**src/rtl/ex_trap_arbiter_if.sv**
```systemverilog
// Bundle between interrupt sources, the external-trap arbiter and the core's trap port.
// slave = arbiter side, master = the environment (sources plus core) that drives it.
interface ex_trap_arbiter_if #(
  parameter int NREQ = 4
);
  localparam int SW = (NREQ > 1) ? $clog2(NREQ) : 1;

  // Sources hold req_valid_i as a level. The arbiter answers the granted source with a
  // one-cycle req_ready_o pulse. Toward the core, core_ex_trap_valid_o stays high until
  // the core raises core_ex_trap_ready_i (transfer on a clock edge where both are high)
  // or until the timeout abort. Valid never drops before one of those two events.
  logic [NREQ-1:0] req_valid_i;
  logic [NREQ-1:0] req_mask_i;
  logic [NREQ-1:0] req_ready_o;
  logic            core_ex_trap_valid_o;
  logic            core_ex_trap_ready_i;
  logic [SW-1:0]   trap_src_o;
  logic            busy_o;
  logic            timeout_o;
  logic [1:0]      fsm_state;

  modport slave (
    input  req_valid_i, req_mask_i, core_ex_trap_ready_i,
    output req_ready_o, core_ex_trap_valid_o, trap_src_o, busy_o, timeout_o, fsm_state
  );

  modport master (
    output req_valid_i, req_mask_i, core_ex_trap_ready_i,
    input  req_ready_o, core_ex_trap_valid_o, trap_src_o, busy_o, timeout_o, fsm_state
  );
endinterface

```
**src/rtl/ex_trap_arbiter.sv**
```systemverilog
// Round-robin arbiter sharing the core's single external-trap handshake among NREQ
// masked interrupt sources, with a committed grant, ack pulse and timeout abort.
module ex_trap_arbiter #(
  parameter int NREQ    = 4,
  parameter int TIMEOUT = 1024
) (
  input  logic             clk,
  input  logic             rst,
  ex_trap_arbiter_if.slave bus
);
  localparam int SW = (NREQ > 1) ? $clog2(NREQ) : 1;
  localparam int CW = $clog2(TIMEOUT + 1);

  typedef enum logic [1:0] {
    ST_IDLE  = 2'd0,
    ST_ISSUE = 2'd1,
    ST_COOL  = 2'd2
  } state_t;

  state_t          state, state_n;
  logic [SW-1:0]   rr_ptr, rr_ptr_n;
  logic [SW-1:0]   gnt, gnt_n;
  logic [SW-1:0]   src, src_n;
  logic [CW-1:0]   cnt, cnt_n;
  logic            valid, valid_n;
  logic            tmo, tmo_n;
  logic [NREQ-1:0] ack, ack_n;

  logic [NREQ-1:0] elig;
  logic [SW-1:0]   pick;
  logic            found;

  assign elig = bus.req_valid_i & bus.req_mask_i;

  function automatic logic [SW-1:0] wrap_inc(input logic [SW-1:0] v);
    if (int'(v) == NREQ - 1) return '0;
    return v + 1'b1;
  endfunction

  // First eligible source at or above rr_ptr, wrapping modulo NREQ (NREQ need not be 2^n).
  always_comb begin
    int            idx;
    logic [SW-1:0] idx_s;
    pick  = '0;
    found = 1'b0;
    idx   = 0;
    idx_s = '0;
    for (int i = 0; i < NREQ; i++) begin
      idx = int'(rr_ptr) + i;
      if (idx >= NREQ) idx = idx - NREQ;
      idx_s = SW'(idx);
      if (!found && elig[idx_s]) begin
        found = 1'b1;
        pick  = idx_s;
      end
    end
  end

  always_comb begin
    state_n  = state;
    rr_ptr_n = rr_ptr;
    gnt_n    = gnt;
    src_n    = src;
    cnt_n    = cnt;
    valid_n  = valid;
    tmo_n    = 1'b0;
    ack_n    = '0;
    case (state)
      ST_IDLE: begin
        cnt_n = '0;
        if (found) begin
          gnt_n   = pick;
          src_n   = pick;
          valid_n = 1'b1;
          state_n = ST_ISSUE;
        end
      end
      ST_ISSUE: begin
        // The grant is committed: the winner's req/mask are not looked at again here.
        cnt_n = cnt + 1'b1;
        if (bus.core_ex_trap_ready_i) begin
          valid_n    = 1'b0;
          ack_n[gnt] = 1'b1;
          rr_ptr_n   = wrap_inc(gnt);
          state_n    = ST_COOL;
        end else if (cnt == CW'(TIMEOUT - 1)) begin
          valid_n  = 1'b0;
          tmo_n    = 1'b1;
          rr_ptr_n = wrap_inc(gnt);
          state_n  = ST_COOL;
        end
      end
      ST_COOL: begin
        // One dead cycle so valid is low for at least two cycles between requests.
        state_n = ST_IDLE;
      end
      default: begin
        valid_n = 1'b0;
        state_n = ST_IDLE;
      end
    endcase
  end

  always_ff @(posedge clk) begin
    if (rst) begin
      state  <= ST_IDLE;
      rr_ptr <= '0;
      gnt    <= '0;
      src    <= '0;
      cnt    <= '0;
      valid  <= 1'b0;
      tmo    <= 1'b0;
      ack    <= '0;
    end else begin
      state  <= state_n;
      rr_ptr <= rr_ptr_n;
      gnt    <= gnt_n;
      src    <= src_n;
      cnt    <= cnt_n;
      valid  <= valid_n;
      tmo    <= tmo_n;
      ack    <= ack_n;
    end
  end

  assign bus.req_ready_o          = ack;
  assign bus.core_ex_trap_valid_o = valid;
  assign bus.trap_src_o           = src;
  assign bus.timeout_o            = tmo;
  assign bus.busy_o               = (state != ST_IDLE);
  assign bus.fsm_state            = state;
endmodule

```
**src/flat_wrapper.sv**
```systemverilog
// flat-port wrapper written by rule: the top's interface ports become plain ports
module ex_trap_arbiter_flat 
#(
  parameter int NREQ    = 4,
  parameter int TIMEOUT = 1024
)
  (clk, rst, bus_req_valid_i, bus_req_mask_i, bus_core_ex_trap_ready_i, bus_req_ready_o, bus_core_ex_trap_valid_o, bus_trap_src_o, bus_busy_o, bus_timeout_o, bus_fsm_state);
  ex_trap_arbiter_if #(.NREQ(NREQ)) bus_i ();
  input  logic clk;
  input  logic rst;
  input wire logic [$bits(bus_i.req_valid_i)-1:0] bus_req_valid_i;
  input wire logic [$bits(bus_i.req_mask_i)-1:0] bus_req_mask_i;
  input wire logic [$bits(bus_i.core_ex_trap_ready_i)-1:0] bus_core_ex_trap_ready_i;
  output wire logic [$bits(bus_i.req_ready_o)-1:0] bus_req_ready_o;
  output wire logic [$bits(bus_i.core_ex_trap_valid_o)-1:0] bus_core_ex_trap_valid_o;
  output wire logic [$bits(bus_i.trap_src_o)-1:0] bus_trap_src_o;
  output wire logic [$bits(bus_i.busy_o)-1:0] bus_busy_o;
  output wire logic [$bits(bus_i.timeout_o)-1:0] bus_timeout_o;
  output wire logic [$bits(bus_i.fsm_state)-1:0] bus_fsm_state;
  assign bus_i.req_valid_i = bus_req_valid_i;
  assign bus_i.req_mask_i = bus_req_mask_i;
  assign bus_i.core_ex_trap_ready_i = bus_core_ex_trap_ready_i;
  assign bus_req_ready_o = bus_i.req_ready_o;
  assign bus_core_ex_trap_valid_o = bus_i.core_ex_trap_valid_o;
  assign bus_trap_src_o = bus_i.trap_src_o;
  assign bus_busy_o = bus_i.busy_o;
  assign bus_timeout_o = bus_i.timeout_o;
  assign bus_fsm_state = bus_i.fsm_state;
  ex_trap_arbiter #(.NREQ(NREQ), .TIMEOUT(TIMEOUT)) u_core (.clk(clk), .rst(rst), .bus(bus_i));
endmodule
```
**config.mk**
```make
export PLATFORM = ihp-sg13g2
export DESIGN_NAME = ex_trap_arbiter_flat
export DESIGN_NICKNAME = d
export VERILOG_FILES = /design/src/rtl/ex_trap_arbiter_if.sv /design/src/rtl/ex_trap_arbiter.sv /design/src/flat_wrapper.sv
export SDC_FILE = /design/constraint.sdc
export NUM_CORES = 1
export LEC_CHECK = 0
export BUFFER_PORTS_ARGS = -buffer_cell sg13g2_buf_1
export CAP_MARGIN = 20
export CORE_MARGIN = 20
export CORE_UTILIZATION = 45
export DETAILED_ROUTE_END_ITERATION = 8
export PLACE_DENSITY = 0.67
export SYNTH_ARGS = -nofsm -noshare
export SYNTH_HDL_FRONTEND = slang
export SYNTH_SLANG_ARGS = --single-unit
```
**constraint.sdc**
```tcl
create_clock -name clk -period 2.84 [get_ports clk]
set_input_delay 0.284 -clock clk [delete_from_list [all_inputs] [get_ports clk]]
set_output_delay 0.284 -clock clk [all_outputs]
set_load 0.01 [all_outputs]
```
==> flow_summary.json, run 1 <==
{
  "cp.arrival_ps": 1180,
  "cts_buffers": 5,
  "drive_gt1_frac": 0.0415,
  "placedCellCount": 187,
  "overflow": 0,
  "ff2ff_setup_slack_ps": 1730,
  "required_ps": 2910,
  "stdcell_area_mm2": 0.00266,
  "synthTopCellsByCount": "dfrbpq_1, nor2_1, nand2_1",
  "rsz0062_at_grt": "false",
  "n_antenna_cell": 0,
  "dp.final_hpwl_um": 3220,
  "ctsRootBufferMaster": "buf_4",
  "nets": 205,
  "routed_wl_um": 4070,
  "yosysTopAreaCellShare": 0.489,
  "postCtsSetupRepairBufs": 0,
  "initial_core_util": 0.477,
  "rows": 18,
  "post_synth_num_cell_types": 29,
  "cp_slowest_cell": "nor2b_1",
  "well_tap_count": 0,
  "setup-violations-final": 0,
  "gp_congestion": 0.537,
  "post_drt_wl_per_cell_um": 21.1,
  "die_h_um": 112,
  "synth_compound_area_frac": 0.169,
  "slew_headroom": 0.877,
  "ant_nets": 0,
  "synthSimpleGateAreaFrac": 0.236,
  "grt_pass1_wl_um": 6900,
  "synthTopCellsByArea": "dfrbpq_1, a21oi_1, nor2_1",
  "hold_viol_final": 0,
  "grt_pass1_vias": 1136,
  "cts_max_path_buffers": 2,
  "die_area_mm2": 0.0124,
  "grt_max_degree": 9,
  "ys_seq_area_frac": 0.489,
  "hold_ws_ps": 313,
  "htreeDepth": 2,
  "numPortBuffers": 21,
  "grt.total_usage": 0.0502,
  "synth_mux_area_frac": 0.0480,
  "area_delta_synth_final_pct": 15.6,
  "min_to": "u_core.bus.core_ex_trap_valid_o",
  "worst_hold_path_type": "reg2reg",
  "wl_metal2_um": 2090,
  "crit_family": "simple AND/OR/NAND/NOR gates",
  "p_leak_nw": 143,
  "fin_setup_tns_ps": 0,
  "cts_tree": "built",
  "synth.avg_cell_area_um2": 15.9,
  "cp-end-kind": "register",
  "synth_comb_area_leader": "simple AND/OR/NAND/NOR gates",
  "status": "finished clean",
  "rr_endpoint": "u_core.rr_ptr[0]",
  "ir_drop_uv": 4410,
  "whs_path_depth": 2,
  "cpPeakStageDelay_ps": 310,
  "period_share": 0.391,
  "drtIter0Drc": 60,
  "p_per_area_mw_per_mm2": 244,
  "yosys.area.top_type": "dfrbpq_1",
  "synth_seq_cells": 23,
  "place_area_mm2": 0.00259,
  "cp.depth": 3,
  "final.setup.worst_slack_ps": 1730,
  "antenna_found_initial": 0,
  "min_period_ps": 1110,
  "slew_violations": 0,
  "clkSlewWorstSetupHoldPaths_ps": 50,
  "synth_area_mm2": 0.00230,
  "worst_pin_slew_ps": 308,
  "drv_cap": 0,
  "avgViaCountPerCell": 5.84,
  "ys_warn_count": 1,
  "rr_worst_depth": 3,
  "synthCells": 145,
  "worst-path-max-fanout": 7,
  "cts.sink_count": 23,
  "top_level_ports": 22,
  "cts_resized": 0,
  "hp-start": "u_core.bus.core_ex_trap_valid_o",
  "path_cells": "nor2b_1 -> a22oi_1 -> mux2_1",
  "die_w_um": 112,
  "path_buf_inv": 0,
  "drv_fanout": 0,
  "vias": 1127,
  "r2r_start": "u_core.bus.fsm_state[0]",
  "crit_type": "reg2reg",
  "clk_latency_ps": 190,
  "fin_cells": 193,
  "max_freq_ghz": 0.901,
  "start_kind": "register",
  "synth_most_common_cell": "dfrbpq_1",
  "synthXorXnorAreaFrac": 0.00630,
  "cts_hold_buf": 0,
  "route.metal3.wl_um": 1870,
  "skew_ps": 5.39,
  "synthFlopType": "dfrbpq_1",
  "wl_metal4_um": 99,
  "post-route-drc-count": 0,
  "crit_start": "u_core.bus.fsm_state[0]",
  "pre_cts_slack_ps": 1720,
  "core_mm2": 0.00483,
  "firstDrtPassIters": 4
}
-- per-layer routing --
layer | share of wire | GRT usage | up-vias
Metal1 | - | - | 602
Metal3 | 0.46 | 0.0826 | 25
Metal5 | 0 | 0 | -
Metal4 | 0.024 | 0.000391 | 0
Metal2 | 0.51 | 0.123 | 500
-- stage by stage --
step           utilization  power, mW
2_1_floorplan            -      0.500
3_3_place_gp         0.535      0.519
3_5_place_dp         0.535      0.521
4_1_cts              0.551      0.654
5_1_grt              0.551      0.674
6_report             0.551      0.650
-- power by group --
group	total, mW	switching [mW]	internal [mW]
Sequential	0.458	0.00727	0.450
Clock	0.134	0.0681	0.0659
Combinational	0.0581	0.0375	0.0206
Total	0.650	0.113	0.537
-- worst max-delay path by stage --
stage | end | slack, ps
2_1_floorplan | u_core.bus.core_ex_trap_valid_o | 1870
3_3_place_gp | u_core.rr_ptr[1] | 1720
4_1_cts | u_core.rr_ptr[0] | 1690
3_5_place_dp | u_core.rr_ptr[0] | 1720
5_1_grt | u_core.rr_ptr[0] | 1620
6_report | u_core.rr_ptr[0] | 1730
-- state kept, by name, summed over array words and instances (netlist names) --
register                         flops
u_core.bus.core_ex_trap_valid_o      1
u_core.bus.fsm_state                 2
u_core.bus.req_ready_o               4
u_core.bus.timeout_o                 1
u_core.cnt                          11
u_core.gnt                           2
u_core.rr_ptr                        2
-- tightest hold or removal path, delay by kind of cell, from the launching register on --
kind                   cells  cell delay [ps]
AOI/OAI and AO/OA          1               60
buffers and inverters      1               30
DFF                        1              180
-- cells by family (layout without fill, tap and decap cells) --
logic type,count (synthesis),after routing
simple gates,62,62
xor+xnor,1,1
flops,23,23
mux,6,6
compound gates,38,38
other cells,1,23
buf+inv,14,40
-- area by class of cell --
| cell class | count | area (um^2) |
|---|---|---|
| Tie cell | 23 | 167 |
| Fill cell | 286 | 2170 |
| Timing Repair Buffer | 26 | 189 |
| Clock inverter | 1 | 5.44 |
| Clock buffer | 5 | 72.6 |
| Sequential cell | 23 | 1130 |
| Multi-Input combinational cell | 107 | 1060 |
| Inverter | 8 | 43.5 |
-- cells in the final DEF, fill, tap and decap left out, types with 2 or more instances in the layout --
cell type / instances
a21o_1: 3
a21oi_1: 14
a221oi_1: 4
a22oi_1: 7
and2_1: 3
buf_1: 26
buf_4: 5
dfrbpq_1: 23
inv_1: 9
mux2_1: 5
nand2_1: 16
nand2b_1: 4
nand3_1: 6
nand3b_1: 2
nand4_1: 3
nor2_1: 17
nor3_1: 4
o21ai_1: 10
tiehi: 23
Note: power is estimated with default switching activity, not from simulation.
==> inputs of run 2 (changes only) <==
Settings changed: PLACE_DENSITY 0.67 to 0.69.
Clock period 2.84 ns to 0.95 ns, I/O delays scaled along.
==> run 2 against run 1 <==
Against the previous run:
- sequential power grew to 3.0 times the previous value
- first-iteration DRC count is 25% higher
- cell count is 13% higher
- clock-buffer cell count is 2 higher
- register-to-register slack worse by 1700 ps
- global-route usage is 0.28 points higher
- clock skew is 2.1 ps higher
- fmax is 17% higher
- power grew to 3.1 times the previous value
- utilization is 5.0 points higher
- final area is 9.0% higher
- critical path type unchanged
- critical endpoint is now u_core.cnt[8]
- largest cell class unchanged
==> flow_summary.json, run 2 (synthesis results as in run 1) <==
{
  "crit_start": "u_core.cnt[0]",
  "cts.sink_count": 23,
  "htreeDepth": 2,
  "power_mw": 2.00,
  "route.metal3.wl_um": 1840,
  "max_freq_ghz": 1.06,
  "post_drt_wl_per_cell_um": 20.7,
  "ant_nets": 0,
  "cp.arrival_ps": 1010,
  "mostFrequentLayoutCell": "buf_1",
  "die_w_um": 112,
  "rows": 18,
  "wl_metal4_um": 188,
  "core_mm2": 0.00483,
  "hold_ws_ps": 127,
  "rsz0062_at_grt": "true",
  "cp-end-kind": "register",
  "worst-path-max-fanout": 4,
  "die_area_mm2": 0.0124,
  "wl_metal2_um": 2470,
  "drtIter0Drc": 75,
  "clkSlewWorstSetupHoldPaths_ps": 40,
  "start_kind": "register",
  "largest_register_ffs": 11,
  "post-route-drc-count": 0,
  "worst_pin_slew_ps": 165,
  "firstDrtPassIters": 4,
  "place_area_mm2": 0.00271,
  "well_tap_count": 0,
  "die_h_um": 112,
  "cpPeakStageDelay_ps": 210,
  "cp_slowest_cell": "and4_2",
  "status": "finished clean",
  "drv_cap": 0,
  "path_cells": "and4_2 -> buf_1 -> nand3_1 -> mux2_1 -> a21oi_1",
  "crit_type": "reg2reg",
  "drv_fanout": 0,
  "path_buf_inv": 1,
  "vias": 1258,
  "worst_hold_path_type": "in2reg",
  "hold_viol_final": 0,
  "crit_family": "simple AND/OR/NAND/NOR gates",
  "grt.total_usage": 0.0530,
  "ir_drop_uv": 6950,
  "skew_ps": 7.54,
  "antenna_found_initial": 0,
  "period_share": 0.996,
  "p_leak_nw": 132,
  "area_delta_synth_final_pct": 26.0,
  "initial_core_util": 0.477,
  "cts_max_path_buffers": 2,
  "dp.final_hpwl_um": 3370,
  "overflow": 0,
  "mostFrequentLayoutCells": "buf_1, tiehi, dfrbpq_1, nor2_1, nand2_1",
  "gp_congestion": 0.478,
  "cts_tree": "built",
  "grt_pass1_wl_um": 7170,
  "numPortBuffers": 21,
  "setup-violations-final": 0,
  "nets": 228,
  "slew_violations": 0,
  "stdcell_area_mm2": 0.00290,
  "cts_buffers": 5,
  "r2r_start": "u_core.cnt[0]",
  "fin_setup_tns_ps": 0,
  "ctsRootBufferMaster": "buf_4",
  "hp-start": "bus_core_ex_trap_ready_i",
  "drive_gt1_frac": 0.124,
  "slew_headroom": 0.934,
  "p_per_area_mw_per_mm2": 689,
  "regMostFlops": "u_core.cnt",
  "grt_pass1_vias": 1166,
  "min_period_ps": 946,
  "clk_latency_ps": 190,
  "required_ps": 1010,
  "cts_hold_buf": 0,
  "top_level_ports": 22,
  "n_antenna_cell": 0,
  "grt_max_degree": 9,
  "routed_wl_um": 4510,
  "avgViaCountPerCell": 5.77
}
run 2: cell types whose count changed in the layout (fill, tap and decap cells not counted), sizes merged:
cell  previous run  this run
buf             31        56
run 2: worst paths after layout:
kind / cells past startpoint / to / slack [ps]
max: 5 / u_core.cnt[8] / 4
min: 2 / u_core.bus.timeout_o / 130
max reg2reg: 5 / u_core.cnt[8] / 4
min reg2reg: 2 / u_core.bus.core_ex_trap_valid_o / 320
run 2: worst reg2reg max path, delay by kind of cell, from the launching register on:
family	cells	stage delay, ps
simple gates	2	310
flops	1	200
mux	1	150
buf+inv	1	90
compound gates	1	70
run 2: routing by layer:
| metal | up-vias | GRT usage | part of all wire |
|---|---|---|---|
| Metal1 | 649 | - | - |
| Metal3 | 53 | 0.0800 | 0.41 |
| Metal4 | 0 | 0 | 0.042 |
| Metal5 | - | 0 | 0 |
| Metal2 | 556 | 0.140 | 0.55 |
run 2: timing repair:
action                     in CTS  in global routing
cloned                          0                  0
hold endpoints to repair        0                  0
setup buffers                   1                  6
gates resized for setup         2                 11
setup endpoints to repair       5                 20
pin swaps                       3                  9
run 2: cell type report:
type / count / area, um^2
Timing Repair Buffer: 49 / 383
Fill cell: 263 / 1930
Inverter: 8 / 43.5
Clock buffer: 7 / 87.1
Tie cell: 23 / 167
Clock inverter: 1 / 5.44
Multi-Input combinational cell: 107 / 1080
Sequential cell: 23 / 1140
run 2: per-stage QoR:
stage | worst slack (ps) | std cells | util
2_1_floorplan | 6.01 | 167 | -
3_3_place_gp | 18.4 | 203 | 0.561
3_5_place_dp | 1.30 | 203 | 0.561
4_1_cts | 0.456 | 212 | 0.584
5_1_grt | -56.9 | 218 | 0.601
6_report | 3.51 | 218 | 0.601
run 2: report_power, final:
group          total [mW]  internal, mW  switching (mW)
Combinational       0.199        0.0797           0.119
Sequential           1.37          1.35          0.0216
Clock               0.430         0.221           0.209
Total                2.00          1.65           0.350
==> inputs of run 3 (changes only) <==
Settings changed: REMOVE_ABC_BUFFERS from default to 1.
==> run 3 against run 2 <==
Against the previous run:
- the flow now finishes with violations (setup timing)
- sequential power about the same
- via count down 5.3%
- clock power decreased by 9.5%
- cell count rose by 3.2%
- first-iteration DRC count increased by 13%
- critical path type unchanged
- highest routed layer unchanged
==> flow_summary.json, run 3 (synthesis results as in run 1) <==
{
  "status": "complete, but fails checks",
  "failed_checks": "setup timing",
  "ant_nets": 0,
  "top_level_ports": 22,
  "antenna_found_initial": 0,
  "final.setup.worst_slack_ps": -19.2,
  "numPortBuffers": 21,
  "required_ps": 1020,
  "cp.arrival_ps": 1040,
  "die_h_um": 112,
  "p_int_mw": 1.62,
  "path_cells": "and4_1 -> nand4_1 -> buf_2 -> o21ai_1 -> a21oi_1",
  "comb_power_share": 0.100,
  "crit_type": "reg2reg",
  "route.metal3.wl_um": 1700,
  "rr_worst_depth": 5,
  "avgViaCountPerCell": 5.29,
  "drive_gt1_frac": 0.133,
  "p_leak_nw": 129,
  "post_drt_wl_per_cell_um": 19.6,
  "die_w_um": 112,
  "setup-violations-final": 1,
  "mostFrequentLayoutCell": "buf_1",
  "swShare": 0.169,
  "area_delta_synth_final_pct": 29.0,
  "mostFrequentLayoutCells": "buf_1, tiehi, dfrbpq_1, nor2_1, nand2_1",
  "grt_pass1_vias": 1125,
  "worst-path-max-fanout": 3,
  "worst_hold_path_type": "in2reg",
  "drv_fanout": 0,
  "cts_tree": "built",
  "vias": 1191,
  "cpPeakStageDelay_ps": 200,
  "top_layer": "Metal4",
  "pre_cts_slack_ps": -50.9,
  "grt_max_degree": 9,
  "regMostFlops": "u_core.cnt",
  "die_area_mm2": 0.0124,
  "p_clk_frac": 0.199,
  "cts_max_path_buffers": 2,
  "skew_ps": 6.64,
  "wl_metal2_um": 2460,
  "wl_metal4_um": 243,
  "ctsRootBufferMaster": "buf_4",
  "core_mm2": 0.00483,
  "overflow": 0,
  "rows": 18,
  "ir_drop_uv": 5850,
  "period_share": 1.02,
  "gp_congestion": 0.474,
  "cts.sink_count": 23,
  "well_tap_count": 0,
  "cp_slowest_cell": "dfrbpq_2",
  "switchingPower_mw": 0.329,
  "p_per_area_mw_per_mm2": 657,
  "whs_path_depth": 2,
  "drv_cap": 0,
  "fin_setup_tns_ps": -19.2,
  "dp.final_hpwl_um": 3450,
  "clkSlewWorstSetupHoldPaths_ps": 40,
  "cts_buffers": 5,
  "cp-end-kind": "register",
  "slew_violations": 0,
  "fillCellCount": 257,
  "grt_pass1_wl_um": 6780,
  "n_antenna_cell": 0,
  "routed_wl_um": 4400,
  "worst_pin_slew_ps": 178,
  "drtIter0Drc": 85,
  "max_freq_ghz": 1.03,
  "nets": 237,
  "slew_headroom": 0.929,
  "post-route-drc-count": 0,
  "min_period_ps": 969,
  "grt.total_usage": 0.0497,
  "htreeDepth": 2,
  "firstDrtPassIters": 4,
  "hold_viol_final": 0,
  "largest_register_ffs": 11,
  "pwr-share-seq": 0.701,
  "start_kind": "register",
  "cts_hold_buf": 0,
  "rsz0062_at_grt": "true",
  "initial_core_util": 0.477,
  "clk_latency_ps": 190
}
[run 3: final timing paths]
kind,startpoint,slack [ps],to
setup / recovery,u_core.cnt[3],-20,u_core.cnt[10]
hold / removal,rst,120,u_core.cnt[3]
setup reg to reg,u_core.cnt[3],-20,u_core.cnt[10]
hold reg to reg,u_core.bus.core_ex_trap_valid_o,310,u_core.bus.core_ex_trap_valid_o
[run 3: worst max-delay path, delay by kind of cell (launching register included)]
family,cells,cell delay [ps]
and+or+nand+nor,2,370
DFF,1,200
buffers and inverters,1,140
AOI/OAI and AO/OA,2,150
[run 3: layout make-up]
type / count / area [um^2] / area share
flip-flops and latches: 23 / 1140 / 0.383
multi-input cells: 107 / 1110 / 0.373
repair buffers: 58 / 437 / 0.147
tie cells: 23 / 167 / 0.0562
clock buffers: 5 / 72.6 / 0.0244
inverters: 8 / 43.5 / 0.0147
clock inverters: 1 / 5.44 / 0.00183
[run 3: metrics by stage]
step / cells / utilization / area [um^2] / hold WS [ps] / power, mW
global placement: 210 / 0.570 / 2760 / 288 / 1.56
CTS: 218 / 0.594 / 2870 / 115 / 1.96
detailed placement: 210 / 0.570 / 2760 / 299 / 1.56
finish: 225 / 0.615 / 2970 / 121 / 1.95
floorplan: 161 / - / 2400 / 148 / 1.48
global route: 225 / 0.615 / 2970 / 124 / 2.03
[run 3: metal layers]
| layer | up-vias | global-route usage |
|---|---|---|
| Metal1 | 667 | - |
| Metal4 | 0 | 0 |
| Metal2 | 482 | 0.137 |
| Metal5 | - | 0 |
| Metal3 | 42 | 0.0704 |
[run 3: power groups by stage]
stage / registers (mW) / logic, mW / clock network, mW
2_1_floorplan: 1.39 / 0.0947 / 0
3_3_place_gp: 1.38 / 0.178 / 0
3_5_place_dp: 1.38 / 0.181 / 0
4_1_cts: 1.37 / 0.187 / 0.411
5_1_grt: 1.37 / 0.222 / 0.436
6_report: 1.37 / 0.195 / 0.389
[run 3: what timing repair did]
item	in CTS	in global routing
endpoints found under the setup margin	8	15
setup buffers	2	8
cloned	0	0
pin swaps	4	14
gates resized for setup	7	12
hold endpoints to repair	0	0
